==> src/rtl/serial_byte_proc_pkg.sv <==
// Shared constants, FSM encoding and the byte transform for serial_byte_proc.
package serial_proc_pkg;

  localparam int unsigned BYTE_W = 8;

  localparam logic [1:0] MODE_PASS = 2'd0;
  localparam logic [1:0] MODE_ADD  = 2'd1;
  localparam logic [1:0] MODE_INV  = 2'd2;
  localparam logic [1:0] MODE_XOR  = 2'd3;

  typedef enum logic [1:0] {
    ST_IDLE  = 2'd0,
    ST_SEND  = 2'd1,
    ST_GUARD = 2'd2,
    ST_WAIT  = 2'd3
  } tx_state_e;

  // Byte transform applied at FIFO write time.
  function automatic logic [BYTE_W-1:0] byte_xform(
    input logic [1:0]        mode,
    input logic [BYTE_W-1:0] b,
    input logic [BYTE_W-1:0] add,
    input logic [BYTE_W-1:0] key
  );
    case (mode)
      MODE_ADD: byte_xform = BYTE_W'(b + add);
      MODE_INV: byte_xform = ~b;
      MODE_XOR: byte_xform = b ^ key;
      default:  byte_xform = b;
    endcase
  endfunction

endpackage

==> src/rtl/serial_byte_proc_if.sv <==
// Receiver/transmitter handshake bundle.
//   rx_byte/rbyte_ready : byte strobe from the serial receiver
//   tx_sbyte/tx_send    : byte and send strobe to the transmitter
//   tx_busy             : transmitter busy
interface serial_byte_proc_if;
  import serial_proc_pkg::*;

  logic [BYTE_W-1:0] rx_byte;
  logic              rbyte_ready;
  logic [BYTE_W-1:0] tx_sbyte;
  logic              tx_send;
  logic              tx_busy;

  modport master (output rx_byte, output rbyte_ready, output tx_busy,
                  input  tx_sbyte, input tx_send);
  modport slave  (input  rx_byte, input rbyte_ready, input tx_busy,
                  output tx_sbyte, output tx_send);
endinterface

==> src/rtl/serial_byte_proc_sync_fifo.sv <==
// Synchronous FIFO with registered read data.
//   push_i/din_i  : write request and data
//   pop_i/dout_o  : read request; dout_o updates on the edge after a pop
//   full_o/empty_o/level_o : occupancy status
// Push while full is accepted only when a pop happens in the same cycle.
module sync_fifo #(
  parameter int unsigned DEPTH = 16,
  parameter int unsigned WIDTH = 8
) (
  input  logic                     clk,
  input  logic                     rst_n,
  input  logic                     push_i,
  input  logic                     pop_i,
  input  logic [WIDTH-1:0]         din_i,
  output logic [WIDTH-1:0]         dout_o,
  output logic                     full_o,
  output logic                     empty_o,
  output logic [$clog2(DEPTH):0]   level_o
);
  localparam int unsigned AW = $clog2(DEPTH);
  localparam int unsigned LW = AW + 1;

  logic [WIDTH-1:0] mem [DEPTH];
  logic [AW-1:0]    wr_q, rd_q;
  logic [LW-1:0]    level_q;
  logic [WIDTH-1:0] dout_q;
  logic             push_ok, pop_ok;

  assign full_o  = (level_q == LW'(DEPTH));
  assign empty_o = (level_q == '0);
  assign pop_ok  = pop_i && !empty_o;
  assign push_ok = push_i && (!full_o || pop_ok);

  // Storage; not reset.
  always_ff @(posedge clk) begin
    if (push_ok) mem[wr_q] <= din_i;
  end

  // Pointers, occupancy and registered head.
  always_ff @(posedge clk or negedge rst_n) begin
    if (!rst_n) begin
      wr_q    <= '0;
      rd_q    <= '0;
      level_q <= '0;
      dout_q  <= '0;
    end else begin
      if (push_ok) wr_q <= wr_q + AW'(1);
      if (pop_ok) begin
        rd_q   <= rd_q + AW'(1);
        dout_q <= mem[rd_q];
      end
      case ({push_ok, pop_ok})
        2'b10:   level_q <= level_q + LW'(1);
        2'b01:   level_q <= level_q - LW'(1);
        default: level_q <= level_q;
      endcase
    end
  end

  assign dout_o  = dout_q;
  assign level_o = level_q;
endmodule

==> src/rtl/serial_byte_proc.sv <==
// Buffered serial echo path: transforms received bytes, queues them, paces
// transmission on tx_busy, and drives a byte-selected LED blink window.
//   clk100/reset_n : clock, async active-low reset
//   bus            : rx strobe in, tx byte/send out, tx_busy in
//   mode           : transform select, sampled at write
//   cnt_clr_n/cnt_run : blink counter clear / enable
//   led, fifo_level, ovf_cnt : status outputs
module serial_byte_proc
  import serial_proc_pkg::*;
#(
  parameter int unsigned      DEPTH      = 16,
  parameter logic [BYTE_W-1:0] ADD_VAL   = 8'd1,
  parameter logic [BYTE_W-1:0] XOR_KEY   = 8'h55,
  parameter int unsigned      CNT_W      = 32,
  parameter int unsigned      LED_W      = 4,
  parameter int unsigned      SPEED_BITS = 2,
  parameter int unsigned      LED_TOP    = 27
) (
  input  logic                   clk100,
  input  logic                   reset_n,
  serial_byte_proc_if.slave      bus,
  input  logic [1:0]             mode,
  input  logic                   cnt_clr_n,
  input  logic                   cnt_run,
  output logic [LED_W-1:0]       led,
  output logic [$clog2(DEPTH):0] fifo_level,
  output logic [7:0]             ovf_cnt
);
  localparam int unsigned LED_LSB_TOP = LED_TOP - LED_W + 1;

  logic [1:0]            rst_sync_q;
  logic                  rst_n_int;
  tx_state_e             state_q;
  logic                  tx_send_q;
  logic [SPEED_BITS-1:0] speed_q;
  logic [CNT_W-1:0]      cnt_q;
  logic [7:0]            ovf_q;
  logic                  fifo_full, fifo_empty;
  logic                  pop_c, push_c, drop_c;
  logic [BYTE_W-1:0]     wr_byte_c, head_byte;

  // Reset asserts asynchronously, releases two edges later.
  always_ff @(posedge clk100 or negedge reset_n) begin
    if (!reset_n) rst_sync_q <= 2'b00;
    else          rst_sync_q <= {rst_sync_q[0], 1'b1};
  end
  assign rst_n_int = rst_sync_q[1];

  assign pop_c     = (state_q == ST_IDLE) && !fifo_empty && !bus.tx_busy;
  assign push_c    = bus.rbyte_ready && (!fifo_full || pop_c);
  assign drop_c    = bus.rbyte_ready && fifo_full && !pop_c;
  assign wr_byte_c = byte_xform(mode, bus.rx_byte, ADD_VAL, XOR_KEY);

  sync_fifo #(.DEPTH(DEPTH), .WIDTH(BYTE_W)) u_fifo (
    .clk     (clk100),
    .rst_n   (rst_n_int),
    .push_i  (push_c),
    .pop_i   (pop_c),
    .din_i   (wr_byte_c),
    .dout_o  (head_byte),
    .full_o  (fifo_full),
    .empty_o (fifo_empty),
    .level_o (fifo_level)
  );

  // Tx pacing FSM; GUARD absorbs the transmitter's busy-rise latency.
  always_ff @(posedge clk100 or negedge rst_n_int) begin
    if (!rst_n_int) begin
      state_q   <= ST_IDLE;
      tx_send_q <= 1'b0;
    end else begin
      tx_send_q <= 1'b0;
      case (state_q)
        ST_IDLE: if (pop_c) begin
          state_q   <= ST_SEND;
          tx_send_q <= 1'b1;
        end
        ST_SEND:  state_q <= ST_GUARD;
        ST_GUARD: state_q <= ST_WAIT;
        ST_WAIT:  if (!bus.tx_busy) state_q <= ST_IDLE;
        default:  state_q <= ST_IDLE;
      endcase
    end
  end

  // Speed select (raw byte, also on drops), overflow count and blink counter.
  always_ff @(posedge clk100 or negedge rst_n_int) begin
    if (!rst_n_int) begin
      speed_q <= '0;
      ovf_q   <= '0;
      cnt_q   <= '0;
    end else begin
      if (bus.rbyte_ready) speed_q <= bus.rx_byte[SPEED_BITS-1:0];
      if (drop_c && ovf_q != 8'hFF) ovf_q <= ovf_q + 8'd1;
      if (!cnt_clr_n)   cnt_q <= '0;
      else if (cnt_run) cnt_q <= cnt_q + CNT_W'(1);
    end
  end

  // Window slides toward the LSBs as speed grows.
  assign led = LED_W'(cnt_q >> (LED_LSB_TOP - 32'(speed_q)));

  assign bus.tx_sbyte = head_byte;
  assign bus.tx_send  = tx_send_q;
  assign ovf_cnt      = ovf_q;
endmodule

==> src/flat_wrapper.sv <==
// flat-port wrapper written by rule: the top's interface ports become plain ports
module serial_byte_proc_flat import serial_proc_pkg::*;
#(
  parameter int unsigned      DEPTH      = 16,
  parameter logic [BYTE_W-1:0] ADD_VAL   = 8'd1,
  parameter logic [BYTE_W-1:0] XOR_KEY   = 8'h55,
  parameter int unsigned      CNT_W      = 32,
  parameter int unsigned      LED_W      = 4,
  parameter int unsigned      SPEED_BITS = 2,
  parameter int unsigned      LED_TOP    = 27
)
  (clk100, reset_n, mode, cnt_clr_n, cnt_run, led, fifo_level, ovf_cnt, bus_rx_byte, bus_rbyte_ready, bus_tx_busy, bus_tx_sbyte, bus_tx_send);
  serial_byte_proc_if bus_i ();
  input  logic clk100;
  input  logic reset_n;
  input  logic [1:0] mode;
  input  logic cnt_clr_n;
  input  logic cnt_run;
  output logic [LED_W-1:0] led;
  output logic [$clog2(DEPTH):0] fifo_level;
  output logic [7:0] ovf_cnt;
  input wire logic [$bits(bus_i.rx_byte)-1:0] bus_rx_byte;
  input wire logic [$bits(bus_i.rbyte_ready)-1:0] bus_rbyte_ready;
  input wire logic [$bits(bus_i.tx_busy)-1:0] bus_tx_busy;
  output wire logic [$bits(bus_i.tx_sbyte)-1:0] bus_tx_sbyte;
  output wire logic [$bits(bus_i.tx_send)-1:0] bus_tx_send;
  assign bus_i.rx_byte = bus_rx_byte;
  assign bus_i.rbyte_ready = bus_rbyte_ready;
  assign bus_i.tx_busy = bus_tx_busy;
  assign bus_tx_sbyte = bus_i.tx_sbyte;
  assign bus_tx_send = bus_i.tx_send;
  serial_byte_proc #(.DEPTH(DEPTH), .ADD_VAL(ADD_VAL), .XOR_KEY(XOR_KEY), .CNT_W(CNT_W), .LED_W(LED_W), .SPEED_BITS(SPEED_BITS), .LED_TOP(LED_TOP)) u_core (.clk100(clk100), .reset_n(reset_n), .bus(bus_i), .mode(mode), .cnt_clr_n(cnt_clr_n), .cnt_run(cnt_run), .led(led), .fifo_level(fifo_level), .ovf_cnt(ovf_cnt));
endmodule
==> config.mk <==
export PLATFORM = ihp-sg13g2
export DESIGN_NAME = serial_byte_proc_flat
export DESIGN_NICKNAME = d
export VERILOG_FILES = /design/src/rtl/serial_byte_proc_pkg.sv /design/src/rtl/serial_byte_proc_if.sv /design/src/rtl/serial_byte_proc_sync_fifo.sv /design/src/rtl/serial_byte_proc.sv /design/src/flat_wrapper.sv
export SDC_FILE = /design/constraint.sdc
export NUM_CORES = 1
export LEC_CHECK = 0
export ABC_AREA = 1
export ABC_CLOCK_PERIOD_IN_PS = 2050
export BUFFER_PORTS_ARGS = -buffer_cell sg13g2_buf_2
export CAP_MARGIN = 20
export CORE_MARGIN = 35
export CORE_UTILIZATION = 40
export DETAILED_ROUTE_END_ITERATION = 10
export SLEW_MARGIN = 20
export SYNTH_ARGS = -nofsm -noshare
export SYNTH_HDL_FRONTEND = slang
export SYNTH_SLANG_ARGS = --single-unit
==> constraint.sdc <==
create_clock -name clk100 -period 2.05 [get_ports clk100]
set_input_delay 0.41 -clock clk100 [delete_from_list [all_inputs] [get_ports clk100]]
set_output_delay 0.41 -clock clk100 [all_outputs]
set_load 0.05 [all_outputs]
# Word level (Yosys, flattened, before mapping)
# Memories as Yosys holds them, arrays and structs flattened. A register that Yosys moved wholly into a read port is not among the register bits.
# Cells that the tools add are included.
[totals]
register_bits = 60
latch_bits = 0
ramBits = 128
mem_bits_ro = 0
in_bits = 16
out_inout_bits = 26
wordCells = 64
n_memories = 1
[memory_table]
columns = ["memory", "words", "width", "rd", "rd_ports_with_merged_regs", "wr", "line", "source"]
rows = [
  ["u_core.u_fifo.mem", 16, 8, 1, 1, 1, "serial_byte_proc_sync_fifo.sv:23", "logic [WIDTH-1:0] mem [DEPTH];"],
]
[classes]
n_addsub = 8
mul = 0
n_div = 0
order_cmp = 0
n_eq_ne = 13
shift = 1
n_mux = 11
n_bitwise = 2
n_reduce_logical = 19
[op_table]
columns = ["op", "count"]
rows = [
  ["$mux W32", 2],
  ["$add A32 B1 Y32 const B", 1],
  ["$shr A32 B32 Y4", 1],
  ["$pmux W8 S3", 1],
  ["$add A8 B1 Y8 const B", 2],
  ["$eq A2 B2 Y1 const B", 5],
  ["$pmux W5 S2", 1],
  ["$add A4 B1 Y4 const B", 2],
  ["$logic_and A1 B1 Y1", 8],
  ["$ne A8 B8 Y1 const B", 1],
  ["$not A8 Y8", 1],
  ["$pmux W2 S4", 1],
  ["$eq A2 B1 Y1 const B", 3],
  ["$sub A5 B2 Y6 const A", 1],
  ["$add A5 B1 Y5 const B", 1],
  ["$eq A5 B5 Y1 const B", 1],
  ["$logic_not A1 Y1", 5],
  ["$logic_not A5 Y1", 1],
  ["$sub A5 B1 Y5 const B", 1],
  ["$mux W1", 4],
  ["$mux W2", 2],
  ["$ne A2 B1 Y1 const B", 2],
  ["$not A4 Y4", 1],
  ["$logic_not A2 Y1", 1],
  ["4 further kinds", 5],
]

# Longest topological paths before layout
# Gate-level depths: netlist (run 1).
[depth]
ltp_word = 9
depth_mapped = 14

# Cells and area by module
# Synthesis (run 1) repeated with hierarchy kept, for this count alone.
[unflattened]
cells_unflattened = 1040
area_unflattened_um2 = 16690.1
[by_module_without_submodules]
columns = ["module", "instances", "cells_each", "area_per_inst_um2", "seq_area_each_um2"]
rows = [
  ["sync_fifo", 1, 769, 12684.1, 7299.3],
  ["serial_byte_proc", 1, 271, 4006.0, 2106.5],
]

# Worst setup path after synthesis (run 1)
# OpenSTA, ideal clock, no wires.
[synth_path]
path_kind = "input port to flip-flop"
startpoint = "in cnt_clr_n"
endpoint = "reg u_core.cnt_q[27]"
setup_time_ns = 0.119
t_arrival_ns = 1.530
setup_slack_ns = 0.401
stages = 11
path_cell_list = "buf_2 > nand2_1 > nand3_1 > nor3_2 > nand3_1 > nor3_2 > nand3_1 > nor3_2 > nand2_2 > nand2b_2 > nor2b_2"
[synth_between]
elab_chain_cells = 1
elab_cells_between_ends = 2
[synth_lines]
columns = ["item", "line", "source"]
rows = [
  ["from (decl)", "flat_wrapper.sv:17", "input logic cnt_clr_n;"],
  ["$ne A2 B1 Y1 (no source line) or $mux W32 (tied branches)", "-", ""],
  ["to (signal assigned)", "serial_byte_proc.sv:96", "else if (cnt_run) cnt_q <= cnt_q + CNT_W'(1);"],
  ["to (decl)", "serial_byte_proc.sv:36", "logic [CNT_W-1:0] cnt_q;"],
]
# Parallel ways exist; a longest one is shown, timed or not.
# A chain may end at the register's enable or synchronous reset.

==> impl_metrics.tcl, run 1 <==
set metrics [dict create \
    p_int_mw 10.6 \
    drc 0 \
    dr.first_iter.drc_count 328 \
    wirelength_um 31400 \
    cts_tree "done" \
    cap_violations 0 \
    yosysSeqAreaShare_pct 57.1 \
    rows 52 \
    netlist_area_mm2 0.0165 \
    p_clk_share_pct 24.1 \
    synth_cell_types 28 \
    failed_checks "fanout limit" \
    postSynthCellCount 1021 \
    hold_depth 0 \
    clk_pin_slew_ns 0.03 \
    critPathLaunch "u_core.u_fifo.rd_q[1]" \
    min_path_type "reg -> reg" \
    swShare_pct 25.8 \
    dp_cells 1230 \
    dpl_cell_area_mm2 0.0181 \
    drv_fanout 1 \
    diodes 0 \
    hpwl_um 24400 \
    p_leak_nw 1370 \
    utilization_pct 49.2 \
    cts_inserted_buffers 49 \
    ant_nets 0 \
    max_slew_margin_pct 80.0 \
    clk_path_buf_depth 3 \
    routabilityCongestion 0.501 \
    tap_cells 0 \
    stdcell_count 1279 \
    finalSetupTns_ns 0 \
    worstSetupPathType "reg -> reg" \
    r2r-start "u_core.u_fifo.rd_q[1]" \
    syn_avg_cell_area_um2 16.1 \
    max_freq_mhz 576 \
    core_area_mm2 0.0398 \
    hold_violations 0 \
    grt_pass1_vias 7464 \
    die_x_um 273 \
    finalSetupViolCount 0 \
    nets 1297 \
    area_delta_synth_final_pct 19.0 \
    cts_setup_buffers 0 \
    num_vias 7396 \
    cts.sink_count 192 \
    cts_resized 0 \
    cts_hold_repair.buffers 0 \
    start_kind "flop" \
    clk_root_buffer_cell "buf_8" \
    tightest_slew_ns 0.502 \
    status "finished with violations" \
    powerDensity_mw_per_mm2 727 \
    power_frac_seq_pct 53.4 \
    clk_latency_ns 0.38 \
    grt_setup_unrepaired "false" \
    worstPathMaxFanout 8 \
    track_usage_pct 5.64 \
    fin_area_mm2 0.0196 \
    hold_start "u_core.rst_sync_q[0]" \
    worstPathArrival_ns 1.99 \
    grt_overflow 0 \
    die-area_mm2 0.0745 \
    power_frac_comb_pct 22.5 \
    initial_core_util_pct 41.4 \
    crit_required_ns 2.31 \
    synth-warning-count 1 \
    fin_crit_sh_pct 84.7 \
    htreeDepth 5 \
    slew_violations 0 \
    port-buffer-count 41 \
    synth_seq_cells 192 \
    via_per_inst 5.78 \
    final_common_cell "dfrbpq_1" \
    die_y_um 273 \
    grt_max_degree 17 \
    grt_pass1_wl_um 48800 \
    antenna_found_initial 0 \
    avgRoutedWirePerCell_um 24.5 \
    power.switching_mw 3.68 \
    fillerInstances 2296 \
    peakVddDrop_mv 25.3 \
    firstDrtPassIters 4 \
    finalCriticalPeriod_ns 1.74 \
    skew_ns 0.0134 \
    ioPinCount 42 \
    r2r_cells 9 \
    setup.worst_path.end_class "flop" \
    mostFrequentLayoutCells "dfrbpq_1, nand2_1, o21ai_1" \
    drive_above_1_share_pct 9.30 \
]
## power groups by stage
stage	clock network (mW)	registers, mW	logic [mW]
global placement	0	7.64	3.13
detailed placement	0	7.66	3.19
finish	3.43	7.61	3.21
floorplan	0	7.69	2.06
global route	3.63	7.73	3.60
CTS	3.47	7.63	3.21
## through the flow
stage / hold WS (ns) / setup slack [ns] / power [mW]
2_1_floorplan: 0.184 / 0.401 / 9.75
3_3_place_gp: 0.185 / 0.216 / 10.8
3_5_place_dp: 0.188 / 0.148 / 10.8
4_1_cts: 0.182 / 0.319 / 14.3
5_1_grt: 0.168 / 0.130 / 15.0
6_report: 0.193 / 0.314 / 14.2
## synthesized netlist by cell type (all sizes together)
cell	count	share of area (%)
and2	3	0.17
nand2b	50	2.8
nand3b	1	0.077
tiehi	1	0.044
o21ai	149	8.2
nand4	4	0.26
nor4	3	0.20
xor2	6	0.53
buf	56	2.6
xnor2	19	1.7
nor3	28	1.8
inv	71	2.4
a22oi	12	0.79
a21o	10	0.77
nor2	79	3.7
nand2	184	8.2
dfrbpq	192	57
nand3	71	3.9
a221oi	10	0.88
nor2b	8	0.46
a21oi	64	3.5
## flip-flops by register name, indices dropped and copies added, names as in the netlist
signal,flops
u_core.speed_q,2
u_core.u_fifo.mem,128
u_core.rst_sync_q,2
u_core.ovf_cnt,8
u_core.u_fifo.rd_q,4
u_core.bus.tx_send,1
u_core.u_fifo.level_o,5
u_core.u_fifo.dout_o,8
u_core.state_q,2
u_core.cnt_q,28
u_core.u_fifo.wr_q,4
## routing by layer
layer | wire length [um] | GRT usage, % | part of all wire [%] | up-vias
Metal2 | 16300 | 13.4 | 52 | 3311
Metal1 | - | - | - | 3957
Metal5 | 30 | 0 | 0.096 | -
Metal3 | 14200 | 9.47 | 45 | 125
Metal4 | 931 | 0 | 3.0 | 3
## critical path: stages, from the launching register on
cell and delay, ns:
dfrbpq_1 0.20, inv_1 0.19, nor2_1 0.30, buf_1 0.22
buf_1 0.18, a22oi_1 0.14, nand3_1 0.07, nand3_1 0.09
a21oi_1 0.13, a21o_1 0.11
## cell families after synthesis
kind of cell / share of synthesized area [%]
simple gates: 21.5
compound gates: 14.2
flops: 57.1
buf+inv: 4.96
xor+xnor: 2.20
other cells: 0.0441
## cell type report
class / instances / area [um^2] / area share (%)
Multi-Input combinational cell: 701 / 6240 / 31.8
Tie cell: 129 / 936 / 4.78
Inverter: 71 / 388 / 1.98
Timing Repair Buffer: 137 / 1120 / 5.70
Clock buffer: 49 / 1500 / 7.68
Sequential cell: 192 / 9410 / 48.0
## final timing paths
| kind | to | slack [ns] |
|---|---|---|
| max | u_core.u_fifo.dout_o[6] | 0.31 |
| min | u_core.rst_sync_q[1] | 0.19 |
| max reg2reg | u_core.u_fifo.dout_o[6] | 0.31 |
| min reg2reg | u_core.rst_sync_q[1] | 0.19 |
| max in group asynchronous | u_core.u_fifo.rd_q[1] | 1.13 |
| min in group asynchronous | u_core.rst_sync_q[1] | 0.22 |
Note: power is estimated with default switching activity, not from simulation.
==> run 2: changes to the inputs <==
--- a/config.mk
+++ b/config.mk
@@ -5,8 +5,8 @@
 export SDC_FILE = /design/constraint.sdc
 export NUM_CORES = 1
 export LEC_CHECK = 0
-export ABC_AREA = 1
-export ABC_CLOCK_PERIOD_IN_PS = 2050
+export ABC_AREA = 0
+export ABC_CLOCK_PERIOD_IN_PS = 1480
 export BUFFER_PORTS_ARGS = -buffer_cell sg13g2_buf_2
 export CAP_MARGIN = 20
 export CORE_MARGIN = 35
==> constraint.sdc (replaced) <==
create_clock -name clk100 -period 1.48 [get_ports clk100]
set_input_delay 0.296 -clock clk100 [delete_from_list [all_inputs] [get_ports clk100]]
set_output_delay 0.296 -clock clk100 [all_outputs]
set_load 0.05 [all_outputs]
==> run 2 against run 1 <==
  * The flow still finishes with violations (fanout limit)
  * Sequential power is 39% higher
  * Critical path type is now reg -> out
  * Largest power group unchanged
  * Highest routed layer is now Metal4
  * Combinational power is 37% higher
  * Routed wire length is 8.7% lower
  * First-iteration DRC count fell by 7.3%
  * Cell count fell by 25%
  * Die area increased by 3.8%
  * Critical endpoint is now led[1]
==> impl_metrics.tcl, run 2 <==
set metrics [dict create \
    cts_resized 0 \
    worstPathArrival_ns 1.07 \
    cts_inserted_buffers 49 \
    fillerInstances 2315 \
    ant_nets 0 \
    yosysTopAreaCellShare_pct 54.3 \
    dr_wl_metal4_um 315 \
    synth_seq_cells 192 \
    drive_above_1_share_pct 15.7 \
    dr.first_iter.drc_count 304 \
    worstSetupPathType "reg -> out" \
    crit_path_cell_trace "mux4_1, buf_2" \
    synth_common_cells "dfrbpq_1, mux2_1, mux4_1, nor2_1, buf_1" \
    synth-warning-count 1 \
    port-buffer-count 41 \
    reg_top3 "u_core.u_fifo.mem x128, u_core.cnt_q x28" \
    hold_violations 0 \
    clk_latency_ns 0.37 \
    initial_core_util_pct 40.8 \
    clk_pin_slew_ns 0.03 \
    firstDrtPassIters 4 \
    postSynthCellCount 712 \
    num_vias 5792 \
    cts.sink_count 192 \
    yosysTopAreaCell "dfrbpq_1" \
    power.switching_mw 4.17 \
    synthTopCellsByArea "dfrbpq_1, mux2_1, mux4_1, xnor2_1, buf_8" \
    tightest_slew_ns 0.299 \
    synthFlopType "dfrbpq_1" \
    synthMostInstantiatedCell "dfrbpq_1" \
    regMostFlops "u_core.u_fifo.mem" \
    min_path_type "in -> async" \
    routabilityCongestion 0.493 \
    grt_max_degree 17 \
    syn_avg_cell_area_um2 24.3 \
    nets 973 \
    die-area_mm2 0.0773 \
    p_leak_nw 1530 \
    grt_pass1_vias 6387 \
    wl_metal2_um 14800 \
    die_x_um 278 \
    fin_crit_sh_pct 92.5 \
    max_freq_mhz 731 \
    max_stage_delay_ns 0.28 \
    cts_setup_buffers 0 \
    clk_root_buffer_cell "buf_8" \
    core_area_mm2 0.0424 \
    netlist_area_mm2 0.0173 \
    rows 54 \
    p_clk_share_pct 24.1 \
    cap_violations 0 \
    drc 0 \
    track_usage_pct 4.98 \
    tap_cells 0 \
    power_frac_seq_pct 53.7 \
    via_per_inst 6.06 \
    failed_checks "fanout limit" \
    utilization_pct 47.6 \
    cts_tree "done" \
    yosysSeqAreaShare_pct 54.3 \
    skew_ns 0.00780 \
    wirelength_um 28600 \
    grt_setup_unrepaired "false" \
    finalSetupViolCount 0 \
    start_kind "flop" \
    area_delta_synth_final_pct 16.6 \
    finalSetupTns_ns 0 \
    antenna_found_initial 0 \
    setup.worst_path.end_class "output port" \
    peakVddDrop_mv 11.5 \
    clk_path_buf_depth 3 \
    grt_pass1_wl_um 44600 \
    cts_hold_repair.buffers 0 \
    grt_overflow 0 \
    r2r_cells 7 \
    p_int_mw 15.6 \
    max_slew_margin_pct 88.1 \
    die_y_um 278 \
    status "finished with violations" \
    ioPinCount 42 \
    mostFrequentLayoutCells "dfrbpq_1, mux2_1, tiehi" \
    power_frac_comb_pct 22.2 \
    drv_fanout 1 \
    crit_required_ns 1.18 \
    swShare_pct 21.1 \
    synth_cell_types 37 \
    wl_metal3_um 13500 \
    diodes 0 \
    finalCriticalPeriod_ns 1.37 \
    hpwl_um 20600 \
    final_common_cell "dfrbpq_1" \
    critPathSlowestCell "dfrbpq_1" \
    slew_violations 0 \
    worstPathMaxFanout 5 \
    largest_register_ffs 128 \
    avgRoutedWirePerCell_um 30.0 \
    powerDensity_mw_per_mm2 979 \
    htreeDepth 5 \
]
[run 2: cell count changes after synthesis, sizes merged, moves of 44 or more]
cell / previous run / this run
a21oi: 64 / 10
mux4: 0 / 44
nand2: 184 / 17
nand2b: 50 / 6
nand3: 71 / 25
inv: 71 / 13
o21ai: 149 / 6
mux2: 0 / 148
[run 2: final cells by class]
type	instances	area (um^2)	area share, %
clock buffer	49	1500	7.45
timing repair buffer	141	1370	6.77
inverter	13	70.8	0.350
tie	129	936	4.64
multi-input combinational	431	6910	34.2
sequential	192	9410	46.6
[run 2: path summary, 6_finish.rpt]
kind,startpoint,endpoint,slack [ns]
worst min register to register,u_core.rst_sync_q[0],u_core.rst_sync_q[1],0.20
worst min-delay path,reset_n,u_core.rst_sync_q[0],0.1
max in group asynchronous,u_core.rst_sync_q[1],u_core.cnt_q[16],0.64
worst max register to register,u_core.u_fifo.level_o[2],u_core.u_fifo.mem[8][5],0.14
min in group clk100,cnt_run,u_core.cnt_q[0],0.14
worst max-delay path,u_core.speed_q[1],led[1],0.11
[run 2: worst max-delay path, delay by kind of cell (launching register included)]
kind	cells	cell delay (ns)
buffers and inverters	1	0.14
flip-flops	1	0.28
multiplexers	1	0.28
[run 2: cells by family (layout without fill, tap and decap cells)]
kind of cell | after synthesis | after routing | synth area share, %
buf+inv | 88 | 203 | 5.82
xor+xnor | 37 | 37 | 3.10
mux | 192 | 192 | 25.2
compound gates | 25 | 25 | 1.53
simple gates | 177 | 177 | 9.96
other cells | 1 | 129 | 0.0419
flops | 192 | 192 | 54.3
[run 2: power groups by stage]
| stage | clock network (mW) | logic [mW] | registers (mW) |
|---|---|---|---|
| 2_1_floorplan | 0 | 3.32 | 10.7 |
| 3_3_place_gp | 0 | 4.35 | 10.7 |
| 3_5_place_dp | 0 | 4.39 | 10.7 |
| 4_1_cts | 4.83 | 4.43 | 10.6 |
| 5_1_grt | 5.04 | 4.75 | 10.8 |
| 6_report | 4.76 | 4.39 | 10.6 |
[run 2: per-layer routing]
metal / up-vias / track usage, % / part of all wire [%]
Metal4: 0 / 0 / 1.1
Metal2: 2615 / 11.6 / 52
Metal1: 3133 / - / -
Metal5: - / 0 / 0
Metal3: 44 / 8.59 / 47
[run 2: stage by stage]
stage          area (um^2)  instances  hold slack, ns  setup WS (ns)  total power, mW
2_1_floorplan        18300        840           0.184         0.0450             14.0
3_3_place_gp         18700        906           0.190         0.0847             15.0
3_5_place_dp         18700        906           0.186         0.0617             15.1
4_1_cts              20200        955          0.0612         0.0327             19.9
5_1_grt              20200        955          0.0563        0.00240             20.6
6_report             20200        955          0.0957          0.111             19.8
==> run 3: changes to the inputs <==
--- a/config.mk
+++ b/config.mk
@@ -5,13 +5,13 @@
 export SDC_FILE = /design/constraint.sdc
 export NUM_CORES = 1
 export LEC_CHECK = 0
-export ABC_AREA = 0
+export ABC_AREA = 1
 export ABC_CLOCK_PERIOD_IN_PS = 1480
 export BUFFER_PORTS_ARGS = -buffer_cell sg13g2_buf_2
 export CAP_MARGIN = 20
-export CORE_MARGIN = 35
 export CORE_UTILIZATION = 40
 export DETAILED_ROUTE_END_ITERATION = 10
+export PLACE_DENSITY = 0.58
 export SLEW_MARGIN = 20
 export SYNTH_ARGS = -nofsm -noshare
 export SYNTH_HDL_FRONTEND = slang
==> run 3 against run 2 <==
  * The flow finishes with violations (fanout limit, setup timing)
  * Critical path depth rose by 11
  * Routed wire length up 17%
  * Combinational power is 15% higher
  * Via count increased by 32%
  * Cell count is 45% higher
  * Core utilization up 4.3 points
  * Global-route usage is 2.9 points higher
  * Register-to-register slack got worse by 0.18 ns
  * Highest routed layer unchanged
==> impl_metrics.tcl, run 3 (synthesis gave the netlist of run 1 again) <==
set metrics [dict create \
    start_kind "flop" \
    utilization_pct 51.9 \
    clk_latency_ns 0.37 \
    powerDensity_mw_per_mm2 971 \
    track_usage_pct 7.85 \
    peakVddDrop_mv 16.9 \
    crit_required_ns 1.73 \
    tightest_slew_ns 0.275 \
    ioPinCount 42 \
    antenna_found_initial 0 \
    routabilityCongestion 0.498 \
    setup.worst_path.end_class "flop" \
    rows 53 \
    power.switching_mw 5.36 \
    clk_path_buf_depth 3 \
    wirelength_um 33400 \
    p_clk_share_pct 23.5 \
    crit_path_cell_trace "nand3_1, nor2_2, nand3_1, nor3_2, nand3_1, buf_2, nor2_2, nand2_2, nor3_2, nand2_2, buf_1, nand2_2, a21oi_2" \
    grt_pass1_vias 7950 \
    tap_cells 0 \
    area_delta_synth_final_pct 27.9 \
    largest_register_ffs 128 \
    nets 1400 \
    clk_root_buffer_cell "buf_8" \
    avgRoutedWirePerCell_um 24.2 \
    finalCriticalPeriod_ns 1.52 \
    die_x_um 238 \
    ant_nets 0 \
    num_vias 7638 \
    max_slew_margin_pct 89.0 \
    initial_core_util_pct 40.6 \
    hold_violations 0 \
    drive_above_1_share_pct 17.6 \
    swShare_pct 26.2 \
    mostFrequentLayoutCells "dfrbpq_1, nand2_1, o21ai_1" \
    dr.first_iter.drc_count 402 \
    worstPathArrival_ns 1.77 \
    die_y_um 238 \
    p_leak_nw 1340 \
    clk_pin_slew_ns 0.03 \
    skew_ns 0.00512 \
    cts_inserted_buffers 49 \
    firstDrtPassIters 4 \
    cap_violations 0 \
    cp_top_family "simple AND/OR/NAND/NOR gates" \
    cts_tree "done" \
    status "finished with violations" \
    critPathSlowestCell "dfrbpq_2" \
    cp.depth 13 \
    grt_setup_unrepaired "true" \
    final_common_cell "dfrbpq_1" \
    drc 0 \
    min_path_type "in -> async" \
    fin_crit_sh_pct 103 \
    drv_fanout 1 \
    grt_overflow 0 \
    finalSetupTns_ns -0.0736 \
    die-area_mm2 0.0566 \
    grt_pass1_wl_um 52400 \
    max_freq_mhz 657 \
    regMostFlops "u_core.u_fifo.mem" \
    power_frac_comb_pct 24.6 \
    grt_max_degree 17 \
    finalSetupViolCount 2 \
    worstSetupPathType "reg -> reg" \
    max_stage_delay_ns 0.19 \
    hpwl_um 25400 \
    htreeDepth 5 \
    cts.sink_count 192 \
    reg_top3 "u_core.u_fifo.mem x128, u_core.cnt_q x28" \
    failed_checks "fanout limit, setup timing" \
    worstPathMaxFanout 3 \
    via_per_inst 5.53 \
    setup_slack_ns -0.0424 \
    diodes 0 \
    power_frac_seq_pct 51.8 \
    path_buf_inv 2 \
    slew_violations 0 \
    r2r_cells 13 \
    port-buffer-count 41 \
    p_int_mw 15.1 \
    core_area_mm2 0.0406 \
]
## run 3: path summary, 6_finish.rpt
kind / from / end / slack [ns]
setup / recovery: u_core.cnt_q[3] / u_core.cnt_q[22] / -0.04
hold / removal: reset_n / u_core.rst_sync_q[0] / 0.09
setup reg to reg: u_core.cnt_q[3] / u_core.cnt_q[22] / -0.04
hold reg to reg: u_core.rst_sync_q[0] / u_core.rst_sync_q[1] / 0.19
max in group asynchronous: u_core.rst_sync_q[1] / u_core.u_fifo.level_o[0] / 0.52
min in group clk100: bus_rx_byte[1] / u_core.speed_q[1] / 0.19
## run 3: worst reg2reg max path, stage by stage (launching register included)
cell,delay (ns)
dfrbpq_2,0.19
nand3_1,0.10
nor2_2,0.08
nand3_1,0.12
nor3_2,0.10
nand3_1,0.14
buf_2,0.12
nor2_2,0.07
nand2_2,0.06
nor3_2,0.16
nand2_2,0.08
buf_1,0.09
nand2_2,0.03
a21oi_2,0.04
## run 3: cell type report
type | instances | area, um^2
fillers | 2316 | 19500
flip-flops and latches | 192 | 9420
multi-input cells | 701 | 6400
repair buffers | 240 | 2390
clock buffers | 49 | 1500
tie cells | 129 | 936
inverters | 71 | 406
## run 3: through the flow
stage	hold slack (ns)	std cells	area (um^2)	power (mW)	worst slack [ns]
2_1_floorplan	0.184	1149	17500	13.5	-0.0449
5_1_grt	0.0558	1382	21100	21.5	-0.181
3_5_place_dp	0.184	1300	19100	15.6	-0.0882
4_1_cts	0.0704	1350	20600	20.4	-0.0393
6_report	0.0936	1382	21100	20.5	-0.0424
3_3_place_gp	0.184	1298	19000	15.5	-0.0598
## run 3: repair_timing
action,CTS,global route
hold buffers,0,0
gates resized for setup,4,60
endpoints found under the setup margin,8,154
hold endpoints to repair,0,0
setup buffers,1,34
pin swaps,1,22
## run 3: power groups by stage
| stage | combinational [mW] | sequential [mW] | clock (mW) |
|---|---|---|---|
| after global routing | 5.64 | 10.8 | 5.09 |
| after floorplan | 2.86 | 10.7 | 0 |
| final | 5.04 | 10.6 | 4.81 |
| after detailed placement | 4.91 | 10.6 | 0 |
| after CTS | 4.94 | 10.6 | 4.88 |
| after global placement | 4.84 | 10.6 | 0 |
## run 3: metal layers
| metal | vias to the layer above | track usage, % | routed length [um] |
|---|---|---|---|
| Metal4 | 0 | 0 | 430 |
| Metal2 | 3398 | 18.8 | 17600 |
| Metal5 | - | 0 | 0 |
| Metal3 | 85 | 13.2 | 15300 |
| Metal1 | 4155 | - | - |
